### src/rtl/mips_pkg.sv
// -----------------------------------------------------------------------------
// mips_pkg
// Shared constants and types for the MIPS core front end.
//   XLEN             : datapath / instruction width
//   WORD_ADDR_W      : width of a word address (PC[31:2])
//   RESET_PC_DEFAULT : first fetch address after reset
//   ifu_state_e      : fetch-unit request tracking states
//   ifu_entry_t      : one prefetch buffer entry {pc, inst}
//   align_pc()       : clears the byte-offset bits of a PC
// -----------------------------------------------------------------------------
package mips_pkg;

  localparam int XLEN        = 32;
  localparam int WORD_ADDR_W = 30;

  localparam logic [XLEN-1:0] RESET_PC_DEFAULT = 32'h0000_3000;

  // IDLE: nothing outstanding; WAIT: outstanding, keep data;
  // DISCARD: outstanding, data belongs to a squashed path.
  typedef enum logic [1:0] {
    IFU_IDLE    = 2'd0,
    IFU_WAIT    = 2'd1,
    IFU_DISCARD = 2'd2
  } ifu_state_e;

  typedef struct packed {
    logic [XLEN-1:0] pc;
    logic [XLEN-1:0] inst;
  } ifu_entry_t;

  function automatic logic [XLEN-1:0] align_pc(input logic [XLEN-1:0] pc);
    return {pc[XLEN-1:2], 2'b00};
  endfunction

endpackage

### src/rtl/ifu_prefetch_if.sv
// -----------------------------------------------------------------------------
// ifu_prefetch_if
// Bundles the fetch unit's bus-level signals.
//   imem_req/imem_addr          : fetch request pulse and word address
//   imem_rvalid/imem_rdata      : instruction memory response
//   redirect_valid/redirect_pc  : branch/jump resolution restart
//   inst_valid/inst_ready       : decode handshake
//   inst_data/inst_pc           : instruction and its PC at the buffer head
// Modports:
//   master : the fetch unit (drives requests and the decode side)
//   slave  : its environment (memory, branch unit and decode)
// -----------------------------------------------------------------------------
interface ifu_prefetch_if;
  import mips_pkg::*;

  logic                   imem_req;
  logic [WORD_ADDR_W-1:0] imem_addr;
  logic                   imem_rvalid;
  logic [XLEN-1:0]        imem_rdata;
  logic                   redirect_valid;
  logic [XLEN-1:0]        redirect_pc;
  logic                   inst_valid;
  logic                   inst_ready;
  logic [XLEN-1:0]        inst_data;
  logic [XLEN-1:0]        inst_pc;

  modport master (
    output imem_req, imem_addr, inst_valid, inst_data, inst_pc,
    input  imem_rvalid, imem_rdata, redirect_valid, redirect_pc, inst_ready
  );

  modport slave (
    input  imem_req, imem_addr, inst_valid, inst_data, inst_pc,
    output imem_rvalid, imem_rdata, redirect_valid, redirect_pc, inst_ready
  );

endinterface

### src/rtl/ifu_fifo.sv
// -----------------------------------------------------------------------------
// ifu_fifo
// Synchronous prefetch buffer of DEPTH {pc, inst} entries.
// Ports:
//   clk, rst    : clock, asynchronous active-high reset
//   push        : write push_entry at the tail (caller guarantees not full)
//   pop         : drop the head entry (caller guarantees not empty)
//   clear       : empty the buffer; overrides push and pop
//   push_entry  : entry written on push
//   count       : current number of entries
//   head_valid  : buffer not empty
//   head_entry  : head entry; while empty it repeats the last value shown
// Parameters:
//   DEPTH       : number of entries, power of two, >= 2
// -----------------------------------------------------------------------------
module ifu_fifo
  import mips_pkg::*;
#(
  parameter int DEPTH = 4,
  localparam int PTR_W = $clog2(DEPTH),
  localparam int CNT_W = $clog2(DEPTH) + 1
) (
  input  logic             clk,
  input  logic             rst,
  input  logic             push,
  input  logic             pop,
  input  logic             clear,
  input  ifu_entry_t       push_entry,
  output logic [CNT_W-1:0] count,
  output logic             head_valid,
  output ifu_entry_t       head_entry
);

  ifu_entry_t       mem_q [DEPTH];
  ifu_entry_t       mem_d [DEPTH];
  logic [PTR_W-1:0] rd_ptr_q, rd_ptr_d;
  logic [PTR_W-1:0] wr_ptr_q, wr_ptr_d;
  logic [CNT_W-1:0] count_q, count_d;
  ifu_entry_t       hold_q, hold_d;

  assign count      = count_q;
  assign head_valid = (count_q != '0);

  // hold_q remembers what was presented last cycle so the decode-facing
  // outputs stay stable once the buffer drains or is flushed.
  assign head_entry = head_valid ? mem_q[rd_ptr_q] : hold_q;

  // Pointers wrap naturally because DEPTH is a power of two.
  always_comb begin
    mem_d    = mem_q;
    rd_ptr_d = rd_ptr_q;
    wr_ptr_d = wr_ptr_q;
    count_d  = count_q;
    hold_d   = head_entry;

    if (clear) begin
      rd_ptr_d = '0;
      wr_ptr_d = '0;
      count_d  = '0;
    end else begin
      if (push) begin
        mem_d[wr_ptr_q] = push_entry;
        wr_ptr_d        = wr_ptr_q + PTR_W'(1);
      end
      if (pop) begin
        rd_ptr_d = rd_ptr_q + PTR_W'(1);
      end
      count_d = count_q + CNT_W'(push) - CNT_W'(pop);
    end
  end

  always_ff @(posedge clk or posedge rst) begin
    if (rst) begin
      for (int i = 0; i < DEPTH; i++) begin
        mem_q[i] <= '0;
      end
      rd_ptr_q <= '0;
      wr_ptr_q <= '0;
      count_q  <= '0;
      hold_q   <= '0;
    end else begin
      mem_q    <= mem_d;
      rd_ptr_q <= rd_ptr_d;
      wr_ptr_q <= wr_ptr_d;
      count_q  <= count_d;
      hold_q   <= hold_d;
    end
  end

endmodule

### src/rtl/ifu_prefetch.sv
// -----------------------------------------------------------------------------
// ifu_prefetch
// Instruction-fetch front end sitting directly upstream of decode. Issues
// word fetches (at most one outstanding), buffers returned words with their
// PCs, and hands them to decode over a valid/ready handshake. A redirect
// flushes the buffer and squashes any in-flight fetch.
// Ports:
//   clk, rst : clock, asynchronous active-high reset
//   bus      : ifu_prefetch_if.master (memory request/response, redirect,
//              decode handshake)
//   perf_fetch_cnt (32), perf_flush_cnt (16), perf_stall_cnt (32):
//              saturating event counters, present only when the macro
//              IFU_PREFETCH_PERF_EN is defined
// Parameters:
//   DEPTH    : prefetch buffer entries, power of two, >= 2
//   RESET_PC : first fetch address after reset
// -----------------------------------------------------------------------------
module ifu_prefetch
  import mips_pkg::*;
#(
  parameter int              DEPTH    = 4,
  parameter logic [XLEN-1:0] RESET_PC = RESET_PC_DEFAULT
) (
  input  logic                  clk,
  input  logic                  rst,
  ifu_prefetch_if.master        bus
`ifdef IFU_PREFETCH_PERF_EN
  ,
  output logic [31:0]           perf_fetch_cnt,
  output logic [15:0]           perf_flush_cnt,
  output logic [31:0]           perf_stall_cnt
`endif
);

  localparam int CNT_W = $clog2(DEPTH) + 1;

  ifu_state_e      state_q, state_d;
  logic [XLEN-1:0] fetch_pc_q, fetch_pc_d;
  logic [XLEN-1:0] req_pc_q, req_pc_d;

  logic             push;
  logic             pop;
  logic             issue;
  logic [CNT_W-1:0] fifo_count;
  logic [CNT_W:0]   count_after_push;
  logic             head_valid;
  ifu_entry_t       head_entry;
  ifu_entry_t       push_entry;

  // A redirect suppresses every same-cycle buffer update and request.
  // Space is judged before any same-cycle pop, so a full buffer only
  // restarts fetching the cycle after its count has actually dropped.
  assign push             = bus.imem_rvalid && (state_q == IFU_WAIT) && !bus.redirect_valid;
  assign pop              = head_valid && bus.inst_ready && !bus.redirect_valid;
  assign count_after_push = {1'b0, fifo_count} + (CNT_W+1)'(push);
  assign issue            = !bus.redirect_valid
                            && ((state_q == IFU_IDLE) || bus.imem_rvalid)
                            && (count_after_push < (CNT_W+1)'(DEPTH));

  assign bus.imem_req   = issue && !rst;
  assign bus.imem_addr  = fetch_pc_q[XLEN-1:2];
  assign bus.inst_valid = head_valid;
  assign bus.inst_pc    = head_entry.pc;
  assign bus.inst_data  = head_entry.inst;

  assign push_entry.pc   = req_pc_q;
  assign push_entry.inst = bus.imem_rdata;

  ifu_fifo #(
    .DEPTH (DEPTH)
  ) u_fifo (
    .clk        (clk),
    .rst        (rst),
    .push       (push),
    .pop        (pop),
    .clear      (bus.redirect_valid),
    .push_entry (push_entry),
    .count      (fifo_count),
    .head_valid (head_valid),
    .head_entry (head_entry)
  );

  // A request outstanding at redirect time whose response has not arrived
  // yet must still be drained, so it moves to DISCARD rather than IDLE.
  // A response in IDLE is a leftover from before reset and is ignored.
  always_comb begin
    state_d    = state_q;
    fetch_pc_d = fetch_pc_q;
    req_pc_d   = req_pc_q;

    if (bus.redirect_valid) begin
      fetch_pc_d = align_pc(bus.redirect_pc);
      if ((state_q != IFU_IDLE) && !bus.imem_rvalid) begin
        state_d = IFU_DISCARD;
      end else begin
        state_d = IFU_IDLE;
      end
    end else begin
      if (issue) begin
        fetch_pc_d = fetch_pc_q + 32'd4;
        req_pc_d   = fetch_pc_q;
      end
      unique case (state_q)
        IFU_IDLE: begin
          if (issue) begin
            state_d = IFU_WAIT;
          end
        end
        IFU_WAIT, IFU_DISCARD: begin
          if (bus.imem_rvalid) begin
            state_d = issue ? IFU_WAIT : IFU_IDLE;
          end
        end
        default: state_d = IFU_IDLE;
      endcase
    end
  end

  always_ff @(posedge clk or posedge rst) begin
    if (rst) begin
      state_q    <= IFU_IDLE;
      fetch_pc_q <= RESET_PC;
      req_pc_q   <= '0;
    end else begin
      state_q    <= state_d;
      fetch_pc_q <= fetch_pc_d;
      req_pc_q   <= req_pc_d;
    end
  end

`ifdef IFU_PREFETCH_PERF_EN
  logic [31:0] perf_fetch_q, perf_fetch_d;
  logic [15:0] perf_flush_q, perf_flush_d;
  logic [31:0] perf_stall_q, perf_stall_d;

  assign perf_fetch_cnt = perf_fetch_q;
  assign perf_flush_cnt = perf_flush_q;
  assign perf_stall_cnt = perf_stall_q;

  // All counters stick at their maximum instead of wrapping.
  always_comb begin
    perf_fetch_d = perf_fetch_q;
    perf_flush_d = perf_flush_q;
    perf_stall_d = perf_stall_q;
    if (push && (perf_fetch_q != '1)) begin
      perf_fetch_d = perf_fetch_q + 32'd1;
    end
    if (bus.redirect_valid && (perf_flush_q != '1)) begin
      perf_flush_d = perf_flush_q + 16'd1;
    end
    if (bus.inst_ready && !head_valid && !bus.redirect_valid && (perf_stall_q != '1)) begin
      perf_stall_d = perf_stall_q + 32'd1;
    end
  end

  always_ff @(posedge clk or posedge rst) begin
    if (rst) begin
      perf_fetch_q <= '0;
      perf_flush_q <= '0;
      perf_stall_q <= '0;
    end else begin
      perf_fetch_q <= perf_fetch_d;
      perf_flush_q <= perf_flush_d;
      perf_stall_q <= perf_stall_d;
    end
  end
`endif

endmodule

### src/flat_wrapper.sv
// flat-port wrapper written by rule: the top's interface ports become plain ports
module ifu_prefetch_flat import mips_pkg::*;
#(
  parameter int              DEPTH    = 4,
  parameter logic [XLEN-1:0] RESET_PC = RESET_PC_DEFAULT
)
  (clk, rst, bus_imem_req, bus_imem_addr, bus_inst_valid, bus_inst_data, bus_inst_pc, bus_imem_rvalid, bus_imem_rdata, bus_redirect_valid, bus_redirect_pc, bus_inst_ready);
  ifu_prefetch_if bus_i ();
  input  logic clk;
  input  logic rst;
  output wire logic [$bits(bus_i.imem_req)-1:0] bus_imem_req;
  output wire logic [$bits(bus_i.imem_addr)-1:0] bus_imem_addr;
  output wire logic [$bits(bus_i.inst_valid)-1:0] bus_inst_valid;
  output wire logic [$bits(bus_i.inst_data)-1:0] bus_inst_data;
  output wire logic [$bits(bus_i.inst_pc)-1:0] bus_inst_pc;
  input wire logic [$bits(bus_i.imem_rvalid)-1:0] bus_imem_rvalid;
  input wire logic [$bits(bus_i.imem_rdata)-1:0] bus_imem_rdata;
  input wire logic [$bits(bus_i.redirect_valid)-1:0] bus_redirect_valid;
  input wire logic [$bits(bus_i.redirect_pc)-1:0] bus_redirect_pc;
  input wire logic [$bits(bus_i.inst_ready)-1:0] bus_inst_ready;
  assign bus_imem_req = bus_i.imem_req;
  assign bus_imem_addr = bus_i.imem_addr;
  assign bus_inst_valid = bus_i.inst_valid;
  assign bus_inst_data = bus_i.inst_data;
  assign bus_inst_pc = bus_i.inst_pc;
  assign bus_i.imem_rvalid = bus_imem_rvalid;
  assign bus_i.imem_rdata = bus_imem_rdata;
  assign bus_i.redirect_valid = bus_redirect_valid;
  assign bus_i.redirect_pc = bus_redirect_pc;
  assign bus_i.inst_ready = bus_inst_ready;
  ifu_prefetch #(.DEPTH(DEPTH), .RESET_PC(RESET_PC)) u_core (.clk(clk), .rst(rst), .bus(bus_i));
endmodule
### config.mk
export PLATFORM = asap7
export DESIGN_NAME = ifu_prefetch_flat
export DESIGN_NICKNAME = d
export VERILOG_FILES = /design/src/rtl/mips_pkg.sv /design/src/rtl/ifu_prefetch_if.sv /design/src/rtl/ifu_fifo.sv /design/src/rtl/ifu_prefetch.sv /design/src/flat_wrapper.sv
export SDC_FILE = /design/constraint.sdc
export NUM_CORES = 1
export LEC_CHECK = 0
export BUFFER_PORTS_ARGS = -buffer_cell BUFx4_ASAP7_75t_R
export CAP_MARGIN = 5
export CORE_ASPECT_RATIO = 0.75
export CORE_MARGIN = 1.5
export CORE_UTILIZATION = 65
export CORNER = BC
export CTS_BUF_LIST = BUFx8_ASAP7_75t_R BUFx16f_ASAP7_75t_R
export DETAILED_ROUTE_END_ITERATION = 8
export HOLD_SLACK_MARGIN = 6.0
export MAX_ROUTING_LAYER = M5
export PLACE_DENSITY = 0.89
export SYNTH_ARGS = -nofsm -noshare
export SYNTH_HDL_FRONTEND = slang
export SYNTH_HIERARCHICAL = 1
export SYNTH_MINIMUM_KEEP_SIZE = 0
export SYNTH_SLANG_ARGS = --single-unit
### constraint.sdc
# times in ps, capacitances in fF
create_clock -name clk -period 1145 [get_ports clk]
set_clock_uncertainty 15 [all_clocks]
set_input_delay 114.5 -clock clk [delete_from_list [all_inputs] [get_ports clk]]
set_output_delay 114.5 -clock clk [all_outputs]
set_load 10 [all_outputs]
Word level (Yosys, flattened, before mapping) --
Index checks and enable logic that the tools add are counted.
Cells by class: add/subtract/negate cells 6, magnitude comparators 4, equal/unequal tests 4, multiplexer cells 20, bitwise logic cells 3, reductions and logical operators 23
Operator list (count):
- $bwmux W256 | 1
- $mux W64 | 4
- $bmux W64 S2 | 1
- $demux W64 S2 | 1
- $mux W32 | 2
- $add A32 B3 Y32 const B | 1
- $mux W2 | 8
- $logic_and A1 B1 Y1 | 9
- $reduce_bool A2 Y1 | 4
- $ge A3 B3 Y1 const B | 2
- $not A2 Y3 | 2
- $reduce_and A2 Y1 | 3
- $add A2 B1 Y2 const B | 2
- $add A3 B1 Y4 | 1
- $lt A4 B3 Y1 const B | 1
- $pmux W2 S2 | 1
- $add A3 B1 Y3 | 1
- $logic_not A1 Y1 | 3
- $lt A3 B1 Y1 const B | 1
- $mux W3 | 1
- $ne A3 B2 Y1 const B | 1
- $ne A3 B3 Y1 const B | 1
- $reduce_bool A3 Y1 | 1
- $sub A3 B1 Y3 | 1
- 7 further kinds | 7
Storage, ports and cells: register bits 393, input port bits 69, output and inout bits 96, word-level logic and storage cells 76

Longest topological paths before layout --
Gate-level depths: netlist of the first run.
word-level depth 10, mapped depth 11, mapped depth without buffers 9

Hierarchy --
The synthesis of the first run kept the hierarchy.
By module, submodules not included:
- ifu_fifo | times used 1, cells each 1714, area an instance 259.116 µm², sequential area each 123.959 µm²
- ifu_prefetch | times used 1, cells each 370, area an instance 51.117 µm², sequential area each 23.503 µm²

Worst setup path after synthesis of the first run --
Ideal clock, no wire load.
path type input-to-output, start in rst, end out bus_imem_req, arrival 299.1 ps, path slack 716.4 ps, cell stages on the path 2, path buffers 0, cells stage by stage INVx1 AND2x2
Between the ends: cells in the longest elaborated chain, start to end 2
Ends and longest elaborated chain:
- start: declaration | line flat_wrapper.sv:10 | input logic rst;
- $logic_not A1 Y1 | line ifu_prefetch.sv:60 | assign bus.imem_req = issue && !rst;
- $logic_and A1 B1 Y1 | line ifu_prefetch.sv:60
- end: declaration | line flat_wrapper.sv:11 | output wire logic [$bits(bus_i.imem_req)-1:0] bus_imem_req;
No other way between the ends.

Worst setup path in the final report of the first run --
start reg u_core.u_fifo.rd_ptr_q[0], end out bus_inst_pc[15]
Between the ends: cells in the longest elaborated chain, start to end 5
Ends and longest elaborated chain:
- start: declaration | line ifu_fifo.sv:36 | logic [PTR_W-1:0] rd_ptr_q, rd_ptr_d;
- start signal: assignment | line ifu_fifo.sv:83 | rd_ptr_q <= rd_ptr_d;
- $not A2 Y3 (not written as such) | line ifu_fifo.sv:46 | assign head_entry = head_valid ? mem_q[rd_ptr_q] : hold_q;
- $bmux W64 S2 | line ifu_fifo.sv:46
- $mux W64 (not written as such) (2 in a row) | line ifu_fifo.sv:46
- $mux W64 | line ifu_fifo.sv:46
- end: declaration | line flat_wrapper.sv:15 | output wire logic [$bits(bus_i.inst_pc)-1:0] bus_inst_pc;
No other way between the ends. The select of a mux whose other input is x is not followed.

==> flow_summary.html, run 1 <==
<table>
<tr><th>Metric</th><th>Value</th></tr>
<tr><th colspan="2">Synth</th></tr>
<tr><td>Synthesized flop and latch total</td><td>389</td></tr>
<tr><td>Yosys warnings</td><td>34</td></tr>
<tr><td>Cell area after technology mapping</td><td>310 um^2</td></tr>
<tr><td>Mean instance size in the synthesized netlist</td><td>0.149 um^2</td></tr>
<tr><td>Cell count after synthesis</td><td>2084</td></tr>
<tr><td>Count of different cell masters after synthesis</td><td>43</td></tr>
<tr><td>Sequential-to-total area share from yosys stat</td><td>0.475</td></tr>
<tr><td>Top FF cell, synth</td><td>DFFASRHQNx1_ASAP7_75t_R</td></tr>
<tr><td>Post-synth ARST share</td><td>1.00</td></tr>
<tr><th colspan="2">Global route</th></tr>
<tr><td>M2 Track Usage GR</td><td>0.313</td></tr>
<tr><td>Most congested layer reported by global routing</td><td>M2</td></tr>
<tr><td>GRT overflow</td><td>0</td></tr>
<tr><td>Via count of the first global-routing pass</td><td>20000</td></tr>
<tr><td>Largest net degree at the start of global routing</td><td>196</td></tr>
<tr><td>GRT Util Overall</td><td>0.168</td></tr>
<tr><td>Wire length of the first global-routing pass</td><td>10700 um</td></tr>
<tr><td>M3 routing resource usage after global routing</td><td>0.270</td></tr>
<tr><td>M4 Use GR</td><td>0.0255</td></tr>
<tr><th colspan="2">Timing</th></tr>
<tr><td>Setup tns final</td><td>0 ps</td></tr>
<tr><td>Final number of setup-violating endpoints</td><td>0</td></tr>
<tr><td>Final slew viol count</td><td>28</td></tr>
<tr><td>Maximum achievable frequency</td><td>1.47 GHz</td></tr>
<tr><td>Share of the clock period used by the worst path</td><td>0.594</td></tr>
<tr><td>Worst slew slack as a fraction of its limit</td><td>-0.0269</td></tr>
<tr><td>Worst Setup Slack, final</td><td>465 ps</td></tr>
<tr><td>Clock period minus worst slack</td><td>680 ps</td></tr>
<tr><td>Transition at the pin with the smallest max-transition slack</td><td>329 ps</td></tr>
<tr><td>Final hold viol count</td><td>0</td></tr>
<tr><td>Post-route worst hold slack</td><td>24.7 ps</td></tr>
<tr><td>RSZ-0062 raised after global routing</td><td>false</td></tr>
<tr><th colspan="2">Routing</th></tr>
<tr><td>WL per Instance</td><td>2.60 um</td></tr>
<tr><td>Vias</td><td>22600</td></tr>
<tr><td>Remaining number of nets flagged by the antenna check after routing</td><td>0</td></tr>
<tr><td>Post-detailed-routing wire length</td><td>6870 um</td></tr>
<tr><td>DRC</td><td>0</td></tr>
<tr><td>Routed vias/inst</td><td>8.56</td></tr>
<tr><td>Initial DRC Count</td><td>904</td></tr>
<tr><td>TritonRoute pass-1 iters</td><td>4</td></tr>
<tr><th colspan="2">CTS</th></tr>
<tr><td>Post-cts repair resize count</td><td>0</td></tr>
<tr><td>Clock slew at the register clock pins of the worst setup and hold paths</td><td>16 ps</td></tr>
<tr><td>CTS tree</td><td>done</td></tr>
<tr><td>Maximum root-to-sink buffer count</td><td>3</td></tr>
<tr><td>Number of clock buffers inserted by TritonCTS</td><td>20</td></tr>
<tr><td>Clock latency on the worst-skew pair</td><td>70 ps</td></tr>
<tr><td>CTS Root Buffer Type</td><td>BUFx8_ASAP7_75t_R</td></tr>
<tr><td>Buffer count from post-CTS setup fixing</td><td>0</td></tr>
<tr><td>Clock H-tree levels</td><td>1</td></tr>
<tr><td>Quantity of hold-fixing buffers added after cts</td><td>0</td></tr>
<tr><td>Number of clock sinks seen by CTS</td><td>389</td></tr>
<tr><th colspan="2">Floorplanning</th></tr>
<tr><td>Area of the die</td><td>619 um^2</td></tr>
<tr><td>Standard-cell row count</td><td>69</td></tr>
<tr><td>Initial core utilization</td><td>0.662</td></tr>
<tr><td>I/O pin cnt</td><td>165</td></tr>
<tr><td>Vert. Die Dim</td><td>21.9 um</td></tr>
<tr><td>Placeable core region</td><td>469 um^2</td></tr>
<tr><td>Horizontal extent of the die</td><td>28.2 um</td></tr>
<tr><th colspan="2">Placement</th></tr>
<tr><td>Setup WS pre-CTS</td><td>530 ps</td></tr>
<tr><td>HPWL after DPL</td><td>3780 um</td></tr>
<tr><td>Final Wtd Congestion</td><td>0.632</td></tr>
<tr><td>Count of buffers from port buffering</td><td>162</td></tr>
<tr><th colspan="2">Power</th></tr>
<tr><td>Leakage</td><td>167 nW</td></tr>
<tr><td>Total design power</td><td>1.93 mW</td></tr>
<tr><td>Total power per unit cell area</td><td>5700 nW/um^2</td></tr>
<tr><td>Maximum ir drop on the vdd rail</td><td>0.00201 V</td></tr>
<tr><th colspan="2">Setup path</th></tr>
<tr><td>Slowest cell on the critical path</td><td>DFFASRHQNx1_ASAP7_75t_R</td></tr>
<tr><td>Delay of the slowest cell on the worst path</td><td>121 ps</td></tr>
<tr><td>Startpoint class of the critical path</td><td>register</td></tr>
<tr><td>Crit-path cells</td><td>BUFx3 &gt; BUFx6f &gt; NAND2x1 &gt; OA211x2 &gt; OA31x2 &gt; BUFx4</td></tr>
<tr><td>Class of the most critical setup path</td><td>reg -&gt; out</td></tr>
<tr><td>Data required time at the worst endpoint</td><td>1016 ps</td></tr>
<tr><td>Reg-to-reg slack, setup</td><td>608 ps</td></tr>
<tr><td>Category of the worst setup path capture point</td><td>output pin</td></tr>
<tr><td>Worst EP arrival</td><td>550 ps</td></tr>
<tr><td>Maximum fanout encountered on the critical timing path</td><td>116</td></tr>
<tr><th colspan="2">Run status</th></tr>
<tr><td>Violated checks</td><td>max-slew violations</td></tr>
<tr><td>Status</td><td>complete, but fails checks</td></tr>
<tr><th colspan="2">Worst hold path</th></tr>
<tr><td>Path class of the lowest-slack min-delay path</td><td>reg -&gt; reg</td></tr>
<tr><th colspan="2">Final layout</th></tr>
<tr><td>Final core utilization</td><td>0.724</td></tr>
<tr><td>Final Net Count</td><td>2528</td></tr>
<tr><td>Area growth from synthesis to layout</td><td>9.33%</td></tr>
<tr><td>Commonest cells after routing, fill and taps aside</td><td>DFFASRHQNx1_ASAP7_75t_R, TIEHIx1_ASAP7_75t_R, INVx1_ASAP7_75t_R</td></tr>
<tr><td>Share of final-layout standard cells stronger than drive strength 1</td><td>0.278</td></tr>
<tr><td>Antenna diodes</td><td>0</td></tr>
<tr><th colspan="2">Job</th></tr>
<tr><td>Max-cap violations</td><td>0</td></tr>
</table>
==> report_power, final <==
part           total, mW  internal, mW  switching, mW  leakage (nW)
clock              0.350         0.172          0.178          7.26
sequential         0.663         0.580         0.0831          43.5
combinational      0.919         0.363          0.557           117
total               1.93          1.11          0.818           167
==> metrics by stage <==
stage	cell area, um^2	instances
after floorplan	327	2478
after global placement	331	2607
after detailed placement	331	2607
after CTS	339	2642
after global routing	339	2644
final	339	2644
==> flip-flops by register name, indices dropped and copies added, names as in the netlist <==
signal / count
u_core/fetch_pc_q: 30
u_core/state_q: 2
u_core/u_fifo/wr_ptr_q: 2
u_core/u_fifo/hold_q: 64
u_core/u_fifo/mem_q: 256
u_core/u_fifo/count: 3
u_core/u_fifo/rd_ptr_q: 2
u_core/req_pc_q: 30
==> layout make-up <==
type | count | area, um^2
tap | 173 | 5.04
clock inverter | 11 | 0.919
fill | 2136 | 130
tie | 397 | 17.4
timing repair buffer | 181 | 19.0
clock buffer | 24 | 6.82
inverter | 336 | 14.8
sequential | 389 | 147
multi-input combinational | 1133 | 128
==> kinds of logic (layout without fill, tap and decap cells) <==
kind of cell	Yosys count	count (layout)	share of synthesized area
other	3	397	0.000423
adder cells (fa/ha/maj)	1	1	0.000658
flip-flops	389	389	0.475
AND/OR/NAND/NOR	570	570	0.189
XOR/XNOR	9	9	0.00470
AO/OA/AOI/OAI	553	553	0.217
buffers and inverters	559	552	0.113
==> layer usage <==
metal / routed length (um) / share of wire / vias to the layer above
M7: 0 / 0 / -
M6: 0 / 0 / 0
M5: 206 / 0.030 / 0
M4: 1090 / 0.16 / 227
M3: 3480 / 0.51 / 2392
M2: 2090 / 0.30 / 12300
M1: - / - / 7733
==> final timing paths <==
kind                                            from                  endpoint  cells past startpoint
setup / recovery           u_core/u_fifo/rd_ptr_q[0]           bus_inst_pc[15]                      6
min in group asynchronous                        rst  u_core/u_fifo/hold_q[44]                      2
hold reg to reg             u_core/u_fifo/mem_q[212]  u_core/u_fifo/mem_q[212]                      1
setup reg to reg                   u_core/state_q[0]  u_core/u_fifo/mem_q[232]                      7
max in group asynchronous                        rst    u_core/u_fifo/mem_q[7]                      4
hold / removal              u_core/u_fifo/mem_q[212]  u_core/u_fifo/mem_q[212]                      1
==> worst max-delay path, delay by kind of cell, from the launching register on <==
family	cells	cell delay [ps]
simple gates	1	47
buf+inv	3	136
flops	1	121
compound gates	2	50
==> synthesized netlist by cell type (all sizes together) (11+ instances only) <==
| cell | count | area [um^2] |
|---|---|---|
| AOI21 | 69 | 8.05 |
| AO21 | 39 | 3.41 |
| OR5 | 197 | 23.0 |
| NAND2 | 196 | 17.1 |
| AND2 | 17 | 1.49 |
| AND5 | 66 | 7.87 |
| OA21 | 222 | 22.7 |
| INV | 336 | 14.8 |
| AO32 | 11 | 1.28 |
| OR3 | 42 | 3.70 |
| OA31 | 64 | 14.0 |
| OA211 | 130 | 15.2 |
| NOR2 | 11 | 1.02 |
| DFFASRHQN | 389 | 147 |
| BUF | 223 | 20.3 |
(Power assumes the default switching activity.)
==> run 2, diff against run 1 <==
--- a/config.mk
+++ b/config.mk
@@ -5,17 +5,18 @@
 export SDC_FILE = /design/constraint.sdc
 export NUM_CORES = 1
 export LEC_CHECK = 0
+export ABC_AREA = 1
 export BUFFER_PORTS_ARGS = -buffer_cell BUFx4_ASAP7_75t_R
 export CAP_MARGIN = 5
 export CORE_ASPECT_RATIO = 0.75
 export CORE_MARGIN = 1.5
-export CORE_UTILIZATION = 65
+export CORE_UTILIZATION = 61
 export CORNER = BC
 export CTS_BUF_LIST = BUFx8_ASAP7_75t_R BUFx16f_ASAP7_75t_R
 export DETAILED_ROUTE_END_ITERATION = 8
 export HOLD_SLACK_MARGIN = 6.0
 export MAX_ROUTING_LAYER = M5
-export PLACE_DENSITY = 0.89
+export PLACE_DENSITY = 0.84
 export SYNTH_ARGS = -nofsm -noshare
 export SYNTH_HDL_FRONTEND = slang
 export SYNTH_HIERARCHICAL = 1
==> constraint.sdc (replaced) <==
# times in ps, capacitances in fF
create_clock -name clk -period 660 [get_ports clk]
set_clock_uncertainty 15 [all_clocks]
set_input_delay 66 -clock clk [delete_from_list [all_inputs] [get_ports clk]]
set_output_delay 66 -clock clk [all_outputs]
set_load 10 [all_outputs]
==> run 2 against run 1 <==
Against the previous run: the flow still finishes with violations (max-slew violations); sequential power rose by 110%; synthesized cell count down 1.3%; worst setup slack lost 260 ps; count of clock-buffer cells in the layout grew 3; die area increased by 5.0%; critical path depth stayed put; first-iteration DRC count decreased by 37%; worst hold slack got worse by 18 ps; critical endpoint is now bus_inst_pc[9]; largest cell class unchanged.
==> flow_summary.html, run 2 <==
<table>
<tr><th>Metric</th><th>Value</th></tr>
<tr><th colspan="2">Synth</th></tr>
<tr><td>Count of different cell masters after synthesis</td><td>32 (-26%)</td></tr>
<tr><td>Cell count after synthesis</td><td>2056 (-1.3%)</td></tr>
<tr><td>Area share of the largest cell type after synthesis</td><td>0.479 (+0.00378)</td></tr>
<tr><td>Biggest area contributors in the synthesized netlist</td><td>DFFASRHQNx1_ASAP7_75t_R, OAI21x1_ASAP7_75t_R, AOI21x1_ASAP7_75t_R</td></tr>
<tr><td>Sequential-to-total area share from yosys stat</td><td>0.479 (+0.00378)</td></tr>
<tr><td>Leading cell type by number of instances after synthesis</td><td>DFFASRHQNx1_ASAP7_75t_R</td></tr>
<tr><td>Cell area after technology mapping</td><td>308 um^2 (-0.79%)</td></tr>
<tr><td>Synthesized flop and latch total</td><td>389 (unchanged)</td></tr>
<tr><td>Dominant cell type by area after synthesis</td><td>DFFASRHQNx1_ASAP7_75t_R</td></tr>
<tr><td>Synth top cells by count</td><td>DFFASRHQNx1_ASAP7_75t_R, OAI21x1_ASAP7_75t_R, AOI21x1_ASAP7_75t_R</td></tr>
<tr><td>Mean instance size in the synthesized netlist</td><td>0.150 um^2 (+0.56%)</td></tr>
<tr><td>Yosys warnings</td><td>34 (unchanged)</td></tr>
<tr><td>Post-synth ARST share</td><td>1.00 (unchanged)</td></tr>
<tr><td>Top FF cell, synth</td><td>DFFASRHQNx1_ASAP7_75t_R</td></tr>
<tr><th colspan="2">Run status</th></tr>
<tr><td>Status</td><td>complete, but fails checks</td></tr>
<tr><td>Violated checks</td><td>max-slew violations</td></tr>
<tr><th colspan="2">Setup path</th></tr>
<tr><td>FF-to-FF path depth</td><td>9 (+2)</td></tr>
<tr><td>Cell type group with the largest total delay on the critical path</td><td>buffers and inverters</td></tr>
<tr><td>Delay of the slowest cell on the worst path</td><td>77 ps (-44 ps)</td></tr>
<tr><td>Reg-to-reg slack, setup</td><td>280 ps (-327 ps)</td></tr>
<tr><td>Crit-path cells</td><td>BUFx6f &gt; BUFx3 &gt; AOI21x1 &gt; AOI21x1 &gt; AOI21x1 &gt; BUFx4</td></tr>
<tr><td>RR Endpoint</td><td>u_core/u_fifo/mem_q[252]</td></tr>
<tr><td>Combined buffer and inverter count along the critical path</td><td>3 (unchanged)</td></tr>
<tr><td>Data required time at the worst endpoint</td><td>579 ps (-437 ps)</td></tr>
<tr><td>Class of the most critical setup path</td><td>reg -&gt; out</td></tr>
<tr><td>Most repeated library cell on the critical path</td><td>AOI21x1_ASAP7_75t_R</td></tr>
<tr><td>R2R Path Start</td><td>u_core/state_q[0]</td></tr>
<tr><td>Maximum fanout encountered on the critical timing path</td><td>86 (-26%)</td></tr>
<tr><td>Slowest cell on the critical path</td><td>BUFx3_ASAP7_75t_R</td></tr>
<tr><td>Category of the worst setup path capture point</td><td>output pin</td></tr>
<tr><td>Startpoint class of the critical path</td><td>register</td></tr>
<tr><td>Launching element of the worst setup path</td><td>u_core/u_fifo/rd_ptr_q[0]</td></tr>
<tr><td>Worst EP arrival</td><td>372 ps (-178 ps)</td></tr>
<tr><th colspan="2">Timing</th></tr>
<tr><td>Share of the clock period used by the worst path</td><td>0.687</td></tr>
<tr><td>Final number of setup-violating endpoints</td><td>0 (unchanged)</td></tr>
<tr><td>Transition at the pin with the smallest max-transition slack</td><td>344 ps (+15.9 ps)</td></tr>
<tr><td>Clock period minus worst slack</td><td>453 ps</td></tr>
<tr><td>Worst Setup Slack, final</td><td>207 ps (-259 ps)</td></tr>
<tr><td>Final hold viol count</td><td>0 (unchanged)</td></tr>
<tr><td>Maximum achievable frequency</td><td>2.21 GHz</td></tr>
<tr><td>RSZ-0062 raised after global routing</td><td>false</td></tr>
<tr><td>Final slew viol count</td><td>39 (+39%)</td></tr>
<tr><td>Setup tns final</td><td>0 ps (unchanged)</td></tr>
<tr><td>Worst slew slack as a fraction of its limit</td><td>-0.0765 (-0.0496)</td></tr>
<tr><th colspan="2">Routing</th></tr>
<tr><td>Routed vias/inst</td><td>7.56 (-12%)</td></tr>
<tr><td>Initial DRC Count</td><td>567 (-37%)</td></tr>
<tr><td>TritonRoute pass-1 iters</td><td>4 (unchanged)</td></tr>
<tr><td>DRC</td><td>0 (unchanged)</td></tr>
<tr><td>WL per Instance</td><td>2.29 um (-12%)</td></tr>
<tr><td>Vias</td><td>20700 (-8.6%)</td></tr>
<tr><td>Post-detailed-routing wire length</td><td>6270 um (-8.8%)</td></tr>
<tr><td>Remaining number of nets flagged by the antenna check after routing</td><td>0 (unchanged)</td></tr>
<tr><th colspan="2">CTS</th></tr>
<tr><td>CTS tree</td><td>done</td></tr>
<tr><td>Number of clock sinks seen by CTS</td><td>389 (unchanged)</td></tr>
<tr><td>Number of clock buffers inserted by TritonCTS</td><td>20 (unchanged)</td></tr>
<tr><td>Maximum root-to-sink buffer count</td><td>3 (unchanged)</td></tr>
<tr><td>Clock slew at the register clock pins of the worst setup and hold paths</td><td>16 ps (about the same)</td></tr>
<tr><td>CTS Root Buffer Type</td><td>BUFx8_ASAP7_75t_R</td></tr>
<tr><td>Clock H-tree levels</td><td>1 (unchanged)</td></tr>
<tr><td>Clock latency on the worst-skew pair</td><td>71 ps (about the same)</td></tr>
<tr><th colspan="2">Floorplanning</th></tr>
<tr><td>Placeable core region</td><td>497 um^2 (+6.0%)</td></tr>
<tr><td>Standard-cell row count</td><td>71 (+2.9%)</td></tr>
<tr><td>Area of the die</td><td>650 um^2 (+5.0%)</td></tr>
<tr><td>I/O pin cnt</td><td>165 (unchanged)</td></tr>
<tr><td>Horizontal extent of the die</td><td>28.9 um (+2.5%)</td></tr>
<tr><td>Initial core utilization</td><td>0.619 (-0.0423)</td></tr>
<tr><td>Vert. Die Dim</td><td>22.5 um (+2.4%)</td></tr>
<tr><th colspan="2">Global route</th></tr>
<tr><td>Largest net degree at the start of global routing</td><td>140 (-29%)</td></tr>
<tr><td>GRT overflow</td><td>0 (unchanged)</td></tr>
<tr><td>GRT Util Overall</td><td>0.151 (-0.0171)</td></tr>
<tr><td>Wire length of the first global-routing pass</td><td>10000 um (-6.1%)</td></tr>
<tr><td>Via count of the first global-routing pass</td><td>19000 (-5.2%)</td></tr>
<tr><th colspan="2">Final layout</th></tr>
<tr><td>Leading registers by flop count</td><td>u_core/u_fifo/mem_q: 256 flops, u_core/u_fifo/hold_q: 64 flops</td></tr>
<tr><td>Commonest cells after routing, fill and taps aside</td><td>DFFASRHQNx1_ASAP7_75t_R, TIEHIx1_ASAP7_75t_R, OAI21x1_ASAP7_75t_R</td></tr>
<tr><td>Share of final-layout standard cells stronger than drive strength 1</td><td>0.162 (-0.117)</td></tr>
<tr><td>Area growth from synthesis to layout</td><td>12.7%</td></tr>
<tr><td>Top register by number of flip-flops</td><td>u_core/u_fifo/mem_q</td></tr>
<tr><td>Cell area after layout</td><td>347 um^2 (+2.2%)</td></tr>
<tr><td>Final Net Count</td><td>2615 (+3.4%)</td></tr>
<tr><td>Number of flip-flops under the largest register name</td><td>256 (unchanged)</td></tr>
<tr><td>Antenna diodes</td><td>0 (unchanged)</td></tr>
<tr><th colspan="2">Placement</th></tr>
<tr><td>Placement-stage cell area</td><td>335 um^2 (+1.4%)</td></tr>
<tr><td>Final Wtd Congestion</td><td>0.635 (+0.57%)</td></tr>
<tr><td>Count of buffers from port buffering</td><td>162 (unchanged)</td></tr>
<tr><td>HPWL after DPL</td><td>3900 um (+3.3%)</td></tr>
<tr><td>Setup WS pre-CTS</td><td>221 ps (-309 ps)</td></tr>
<tr><th colspan="2">Worst hold path</th></tr>
<tr><td>Path class of the lowest-slack min-delay path</td><td>in -&gt; async</td></tr>
<tr><th colspan="2">Power</th></tr>
<tr><td>Leakage</td><td>167 nW (-0.35%)</td></tr>
<tr><td>Total power per unit cell area</td><td>12200 nW/um^2 (+110%)</td></tr>
<tr><td>Maximum ir drop on the vdd rail</td><td>0.00646 V (+220%)</td></tr>
<tr><td>Total design power</td><td>4.24 mW (+120%)</td></tr>
<tr><th colspan="2">Job</th></tr>
<tr><td>Max-cap violations</td><td>0 (unchanged)</td></tr>
</table>
-- run 2: cell type report --
cell class                      instances  area (um^2)
Clock buffer                           27         7.35
Clock inverter                          9        0.627
Fill cell                            2417          150
Inverter                              216         9.70
Multi-Input combinational cell       1292          136
Sequential cell                       389          147
Tap cell                              178         5.19
Tie cell                              391         17.1
Timing Repair Buffer                  235         23.3
-- run 2: worst reg2reg max path: stages, from the launching register on --
cell and delay, ps:
DFFASRHQNx1_ASAP7_75t_R 48, INVx1_ASAP7_75t_R 15, NAND2x1_ASAP7_75t_R 19, NOR2x2_ASAP7_75t_R 19, INVx2_ASAP7_75t_R 14, NOR2x2_ASAP7_75t_R 13
BUFx3_ASAP7_75t_R 40, NAND2x2_ASAP7_75t_R 93, BUFx3_ASAP7_75t_R 60, OAI21x1_ASAP7_75t_R 33
-- run 2: worst max path at each step --
| stage | to | slack (ps) | cells after the start |
|---|---|---|---|
| 2_1_floorplan | u_core/u_fifo/count[0] | 270 | 1 |
| 3_3_place_gp | u_core/u_fifo/mem_q[118] | 225 | 10 |
| 3_5_place_dp | u_core/u_fifo/mem_q[118] | 221 | 10 |
| 4_1_cts | bus_inst_pc[9] | 214 | 6 |
| 5_1_grt | bus_inst_pc[9] | 193 | 6 |
| 6_report | bus_inst_pc[9] | 207 | 6 |
-- run 2: power by group --
group	total [mW]	internal, mW	switching (mW)
Clock	0.625	0.317	0.308
Combinational	2.22	0.778	1.44
Sequential	1.39	1.20	0.187
-- run 2: repair_timing --
item | CTS | global route
setup buffers | 0 | 0
hold buffers | 43 | 3
endpoints found under the hold margin | 107 | 9
gates resized for setup | 0 | 0
-- run 2: cell families (layout without fill, tap and decap cells) --
family	count (synthesis)	in the layout	synth area share
AOI/OAI and AO/OA	877	877	0.311
DFF	389	389	0.479
xor gates and xnor gates	11	11	0.00573
other	3	391	0.000426
buffers and inverters	372	487	0.0793
and+or+nand+nor	403	403	0.124
adders and majority gates	1	1	0.000663
-- run 2: routing by layer --
metal | vias to the layer above | track usage | wire length [um]
M7 | - | - | 0
M1 | 7303 | - | -
M5 | 0 | 0.0201 | 195
M6 | 0 | - | 0
M2 | 11700 | 0.288 | 2130
M4 | 174 | 0.0163 | 735
M3 | 1540 | 0.241 | 3210
-- run 2: through the flow --
| step | utilization | std cells | hold WS (ps) |
|---|---|---|---|
| 2_1_floorplan | - | 2444 | 31.7 |
| 3_3_place_gp | 0.674 | 2653 | 30.8 |
| 3_5_place_dp | 0.675 | 2655 | 31.1 |
| 4_1_cts | 0.698 | 2734 | 6.16 |
| 5_1_grt | 0.698 | 2737 | 6.02 |
| 6_report | 0.698 | 2737 | 6.87 |
==> run 3, diff against run 2 <==
==> constraint.sdc (replaced) <==
# times in ps, capacitances in fF
create_clock -name clk -period 475 [get_ports clk]
set_clock_uncertainty 15 [all_clocks]
set_input_delay 47.5 -clock clk [delete_from_list [all_inputs] [get_ports clk]]
set_output_delay 47.5 -clock clk [all_outputs]
set_load 10 [all_outputs]
==> run 3 against run 2 <==
Against the previous run: the flow still finishes with violations (max-slew violations); combinational power is 40% higher; via count is 2.6% higher; critical endpoint is now bus_inst_pc[8]; core utilization is 1.5 points higher; worst hold slack better by 0.24 ps; first-iteration DRC count is 10% higher; sequential power is 39% higher.
==> flow_summary.html, run 3 (synthesized netlist as in run 2, its figures left out) <==
<table>
<tr><th>Metric</th><th>Value</th></tr>
<tr><th colspan="2">Run status</th></tr>
<tr><td>Status</td><td>complete, but fails checks</td></tr>
<tr><td>Violated checks</td><td>max-slew violations</td></tr>
<tr><th colspan="2">Routing</th></tr>
<tr><td>Post-detailed-routing wire length</td><td>6420 um (+2.4%)</td></tr>
<tr><td>Routed vias/inst</td><td>7.48 (-1.1%)</td></tr>
<tr><td>Initial DRC Count</td><td>626 (+10%)</td></tr>
<tr><td>Vias</td><td>21200 (+2.6%)</td></tr>
<tr><td>Remaining number of nets flagged by the antenna check after routing</td><td>0 (unchanged)</td></tr>
<tr><td>TritonRoute pass-1 iters</td><td>4 (unchanged)</td></tr>
<tr><td>DRC</td><td>0 (unchanged)</td></tr>
<tr><td>WL per Instance</td><td>2.26 um (-1.3%)</td></tr>
<tr><th colspan="2">Setup path</th></tr>
<tr><td>Most repeated library cell on the critical path</td><td>AOI21x1_ASAP7_75t_R</td></tr>
<tr><td>Maximum fanout encountered on the critical timing path</td><td>96 (+12%)</td></tr>
<tr><td>Data required time at the worst endpoint</td><td>413 ps (-166 ps)</td></tr>
<tr><td>Slowest cell on the critical path</td><td>DFFASRHQNx1_ASAP7_75t_R</td></tr>
<tr><td>Worst EP arrival</td><td>359 ps (-13 ps)</td></tr>
<tr><td>Class of the most critical setup path</td><td>reg -&gt; out</td></tr>
<tr><td>Startpoint class of the critical path</td><td>register</td></tr>
<tr><td>Category of the worst setup path capture point</td><td>output pin</td></tr>
<tr><td>Delay of the slowest cell on the worst path</td><td>57 ps (-20 ps)</td></tr>
<tr><td>Crit-path cells</td><td>BUFx6f &gt; AOI21x1 &gt; OAI21x1 &gt; AOI21x1 &gt; BUFx4</td></tr>
<tr><th colspan="2">Floorplanning</th></tr>
<tr><td>Standard-cell row count</td><td>71 (unchanged)</td></tr>
<tr><td>Horizontal extent of the die</td><td>28.9 um (unchanged)</td></tr>
<tr><td>Vert. Die Dim</td><td>22.5 um (unchanged)</td></tr>
<tr><td>I/O pin cnt</td><td>165 (unchanged)</td></tr>
<tr><td>Area of the die</td><td>650 um^2 (unchanged)</td></tr>
<tr><td>Initial core utilization</td><td>0.619 (unchanged)</td></tr>
<tr><td>Placeable core region</td><td>497 um^2 (unchanged)</td></tr>
<tr><th colspan="2">CTS</th></tr>
<tr><td>Maximum root-to-sink buffer count</td><td>3 (unchanged)</td></tr>
<tr><td>CTS Root Buffer Type</td><td>BUFx8_ASAP7_75t_R</td></tr>
<tr><td>CTS tree</td><td>done</td></tr>
<tr><td>Number of clock sinks seen by CTS</td><td>389 (unchanged)</td></tr>
<tr><td>Clock slew at the register clock pins of the worst setup and hold paths</td><td>16 ps (about the same)</td></tr>
<tr><td>Buffer count from post-CTS setup fixing</td><td>0 (unchanged)</td></tr>
<tr><td>Number of clock buffers inserted by TritonCTS</td><td>20 (unchanged)</td></tr>
<tr><td>Clock H-tree levels</td><td>1 (unchanged)</td></tr>
<tr><td>Clock latency on the worst-skew pair</td><td>71 ps (about the same)</td></tr>
<tr><th colspan="2">Placement</th></tr>
<tr><td>Count of buffers from port buffering</td><td>162 (unchanged)</td></tr>
<tr><td>Placement-stage cell area</td><td>336 um^2 (about the same)</td></tr>
<tr><td>Setup WS pre-CTS</td><td>118 ps (-103 ps)</td></tr>
<tr><td>Final Wtd Congestion</td><td>0.620 (-2.3%)</td></tr>
<tr><td>HPWL after DPL</td><td>3990 um (+2.2%)</td></tr>
<tr><th colspan="2">Final layout</th></tr>
<tr><td>Area of the multi-input gates</td><td>136 um^2 (unchanged)</td></tr>
<tr><td>Leading registers by flop count</td><td>u_core/u_fifo/mem_q: 256 flops, u_core/u_fifo/hold_q: 64 flops</td></tr>
<tr><td>Number of flip-flops under the largest register name</td><td>256 (unchanged)</td></tr>
<tr><td>Cell area after layout</td><td>354 um^2 (+2.1%)</td></tr>
<tr><td>Final Net Count</td><td>2717 (+3.9%)</td></tr>
<tr><td>Share of final-layout standard cells stronger than drive strength 1</td><td>0.194 (+0.0325)</td></tr>
<tr><td>Final core utilization</td><td>0.713 (+0.0148)</td></tr>
<tr><td>Antenna diodes</td><td>0 (unchanged)</td></tr>
<tr><td>Commonest cells after routing, fill and taps aside</td><td>DFFASRHQNx1_ASAP7_75t_R, TIEHIx1_ASAP7_75t_R, OAI21x1_ASAP7_75t_R</td></tr>
<tr><td>Area growth from synthesis to layout</td><td>15.1%</td></tr>
<tr><td>Top register by number of flip-flops</td><td>u_core/u_fifo/mem_q</td></tr>
<tr><td>Filler Cell Count</td><td>2380 (-1.5%)</td></tr>
<tr><td>Area used by sequential logic in the layout</td><td>147 um^2 (unchanged)</td></tr>
<tr><th colspan="2">Global route</th></tr>
<tr><td>Largest net degree at the start of global routing</td><td>121 (-14%)</td></tr>
<tr><td>Via count of the first global-routing pass</td><td>19600 (+3.3%)</td></tr>
<tr><td>Wire length of the first global-routing pass</td><td>10300 um (+2.9%)</td></tr>
<tr><td>GRT overflow</td><td>0 (unchanged)</td></tr>
<tr><td>GRT Util Overall</td><td>0.155 (+0.00410)</td></tr>
<tr><th colspan="2">Timing</th></tr>
<tr><td>Worst slew slack as a fraction of its limit</td><td>-0.0606 (+0.0159)</td></tr>
<tr><td>Final number of setup-violating endpoints</td><td>0 (unchanged)</td></tr>
<tr><td>RSZ-0062 raised after global routing</td><td>false</td></tr>
<tr><td>Share of the clock period used by the worst path</td><td>0.887</td></tr>
<tr><td>Maximum achievable frequency</td><td>2.37 GHz</td></tr>
<tr><td>Worst Setup Slack, final</td><td>53.6 ps (-153 ps)</td></tr>
<tr><td>Clock period minus worst slack</td><td>421 ps</td></tr>
<tr><td>Transition at the pin with the smallest max-transition slack</td><td>339 ps (-5.07 ps)</td></tr>
<tr><td>Final slew viol count</td><td>25 (-36%)</td></tr>
<tr><td>Setup tns final</td><td>0 ps (unchanged)</td></tr>
<tr><td>Post-route worst hold slack</td><td>7.11 ps (+0.237 ps)</td></tr>
<tr><td>Final hold viol count</td><td>0 (unchanged)</td></tr>
<tr><th colspan="2">Job</th></tr>
<tr><td>Max-cap violations</td><td>0 (unchanged)</td></tr>
<tr><th colspan="2">Power</th></tr>
<tr><td>Leakage</td><td>171 nW (+2.7%)</td></tr>
<tr><td>Total power per unit cell area</td><td>16700 nW/um^2 (+37%)</td></tr>
<tr><td>Maximum ir drop on the vdd rail</td><td>0.00710 V (+9.8%)</td></tr>
<tr><th colspan="2">Worst hold path</th></tr>
<tr><td>Path class of the lowest-slack min-delay path</td><td>in -&gt; async</td></tr>
</table>
[run 3: worst paths after layout]
path	depth (start not counted)	to	slack [ps]	from
worst max-delay path	5	bus_inst_pc[8]	54	u_core/u_fifo/rd_ptr_q[0]
worst min-delay path	4	u_core/u_fifo/hold_q[46]	7	rst
worst max register to register	9	u_core/u_fifo/count[1]	151	u_core/u_fifo/count[2]
worst min register to register	2	u_core/u_fifo/hold_q[58]	31	u_core/u_fifo/hold_q[58]
max in group asynchronous	5	u_core/u_fifo/mem_q[197]	312	rst
min in group clk	5	u_core/u_fifo/mem_q[144]	12	bus_imem_rdata[16]
[run 3: what timing repair did]
action                                 CTS  global route
endpoints found under the hold margin  232             5
hold buffers                           141             3
gates resized for setup                  0             0
[run 3: critical path, delay by kind of cell (launching register included)]
kind | cells | cell delay (ps)
AOI/OAI and AO/OA | 3 | 64
buffers and inverters | 2 | 62
DFF | 1 | 57
[run 3: metrics by stage]
stage               instances  power, mW
floorplan                2444       4.42
global placement         2659       5.00
detailed placement       2659       5.04
CTS                      2836       5.91
global route             2839       6.07
finish                   2839       5.91
[run 3: power breakdown]
group	total [mW]	internal, mW	leakage, nW	switching [mW]
sequential	1.93	1.67	46.0	0.261
combinational	3.11	1.10	118	2.02
clock	0.865	0.426	7.57	0.439
total	5.91	3.19	171	2.72
[run 3: layout make-up]
type,count,share of cell area
Sequential cell,389,0.416
Multi-Input combinational cell,1292,0.384
Timing Repair Buffer,337,0.0868
Tie cell,391,0.0483
Inverter,216,0.0274
Clock buffer,25,0.0198
Tap cell,178,0.0147
Clock inverter,11,0.00251
[run 3: per-layer routing]
layer,GRT usage,wire (um),vias up
M6,-,0,0
M7,-,0,-
M5,0.0207,198,0
M4,0.0213,805,182
M1,-,-,7507
M3,0.249,3290,1650
M2,0.290,2130,11900
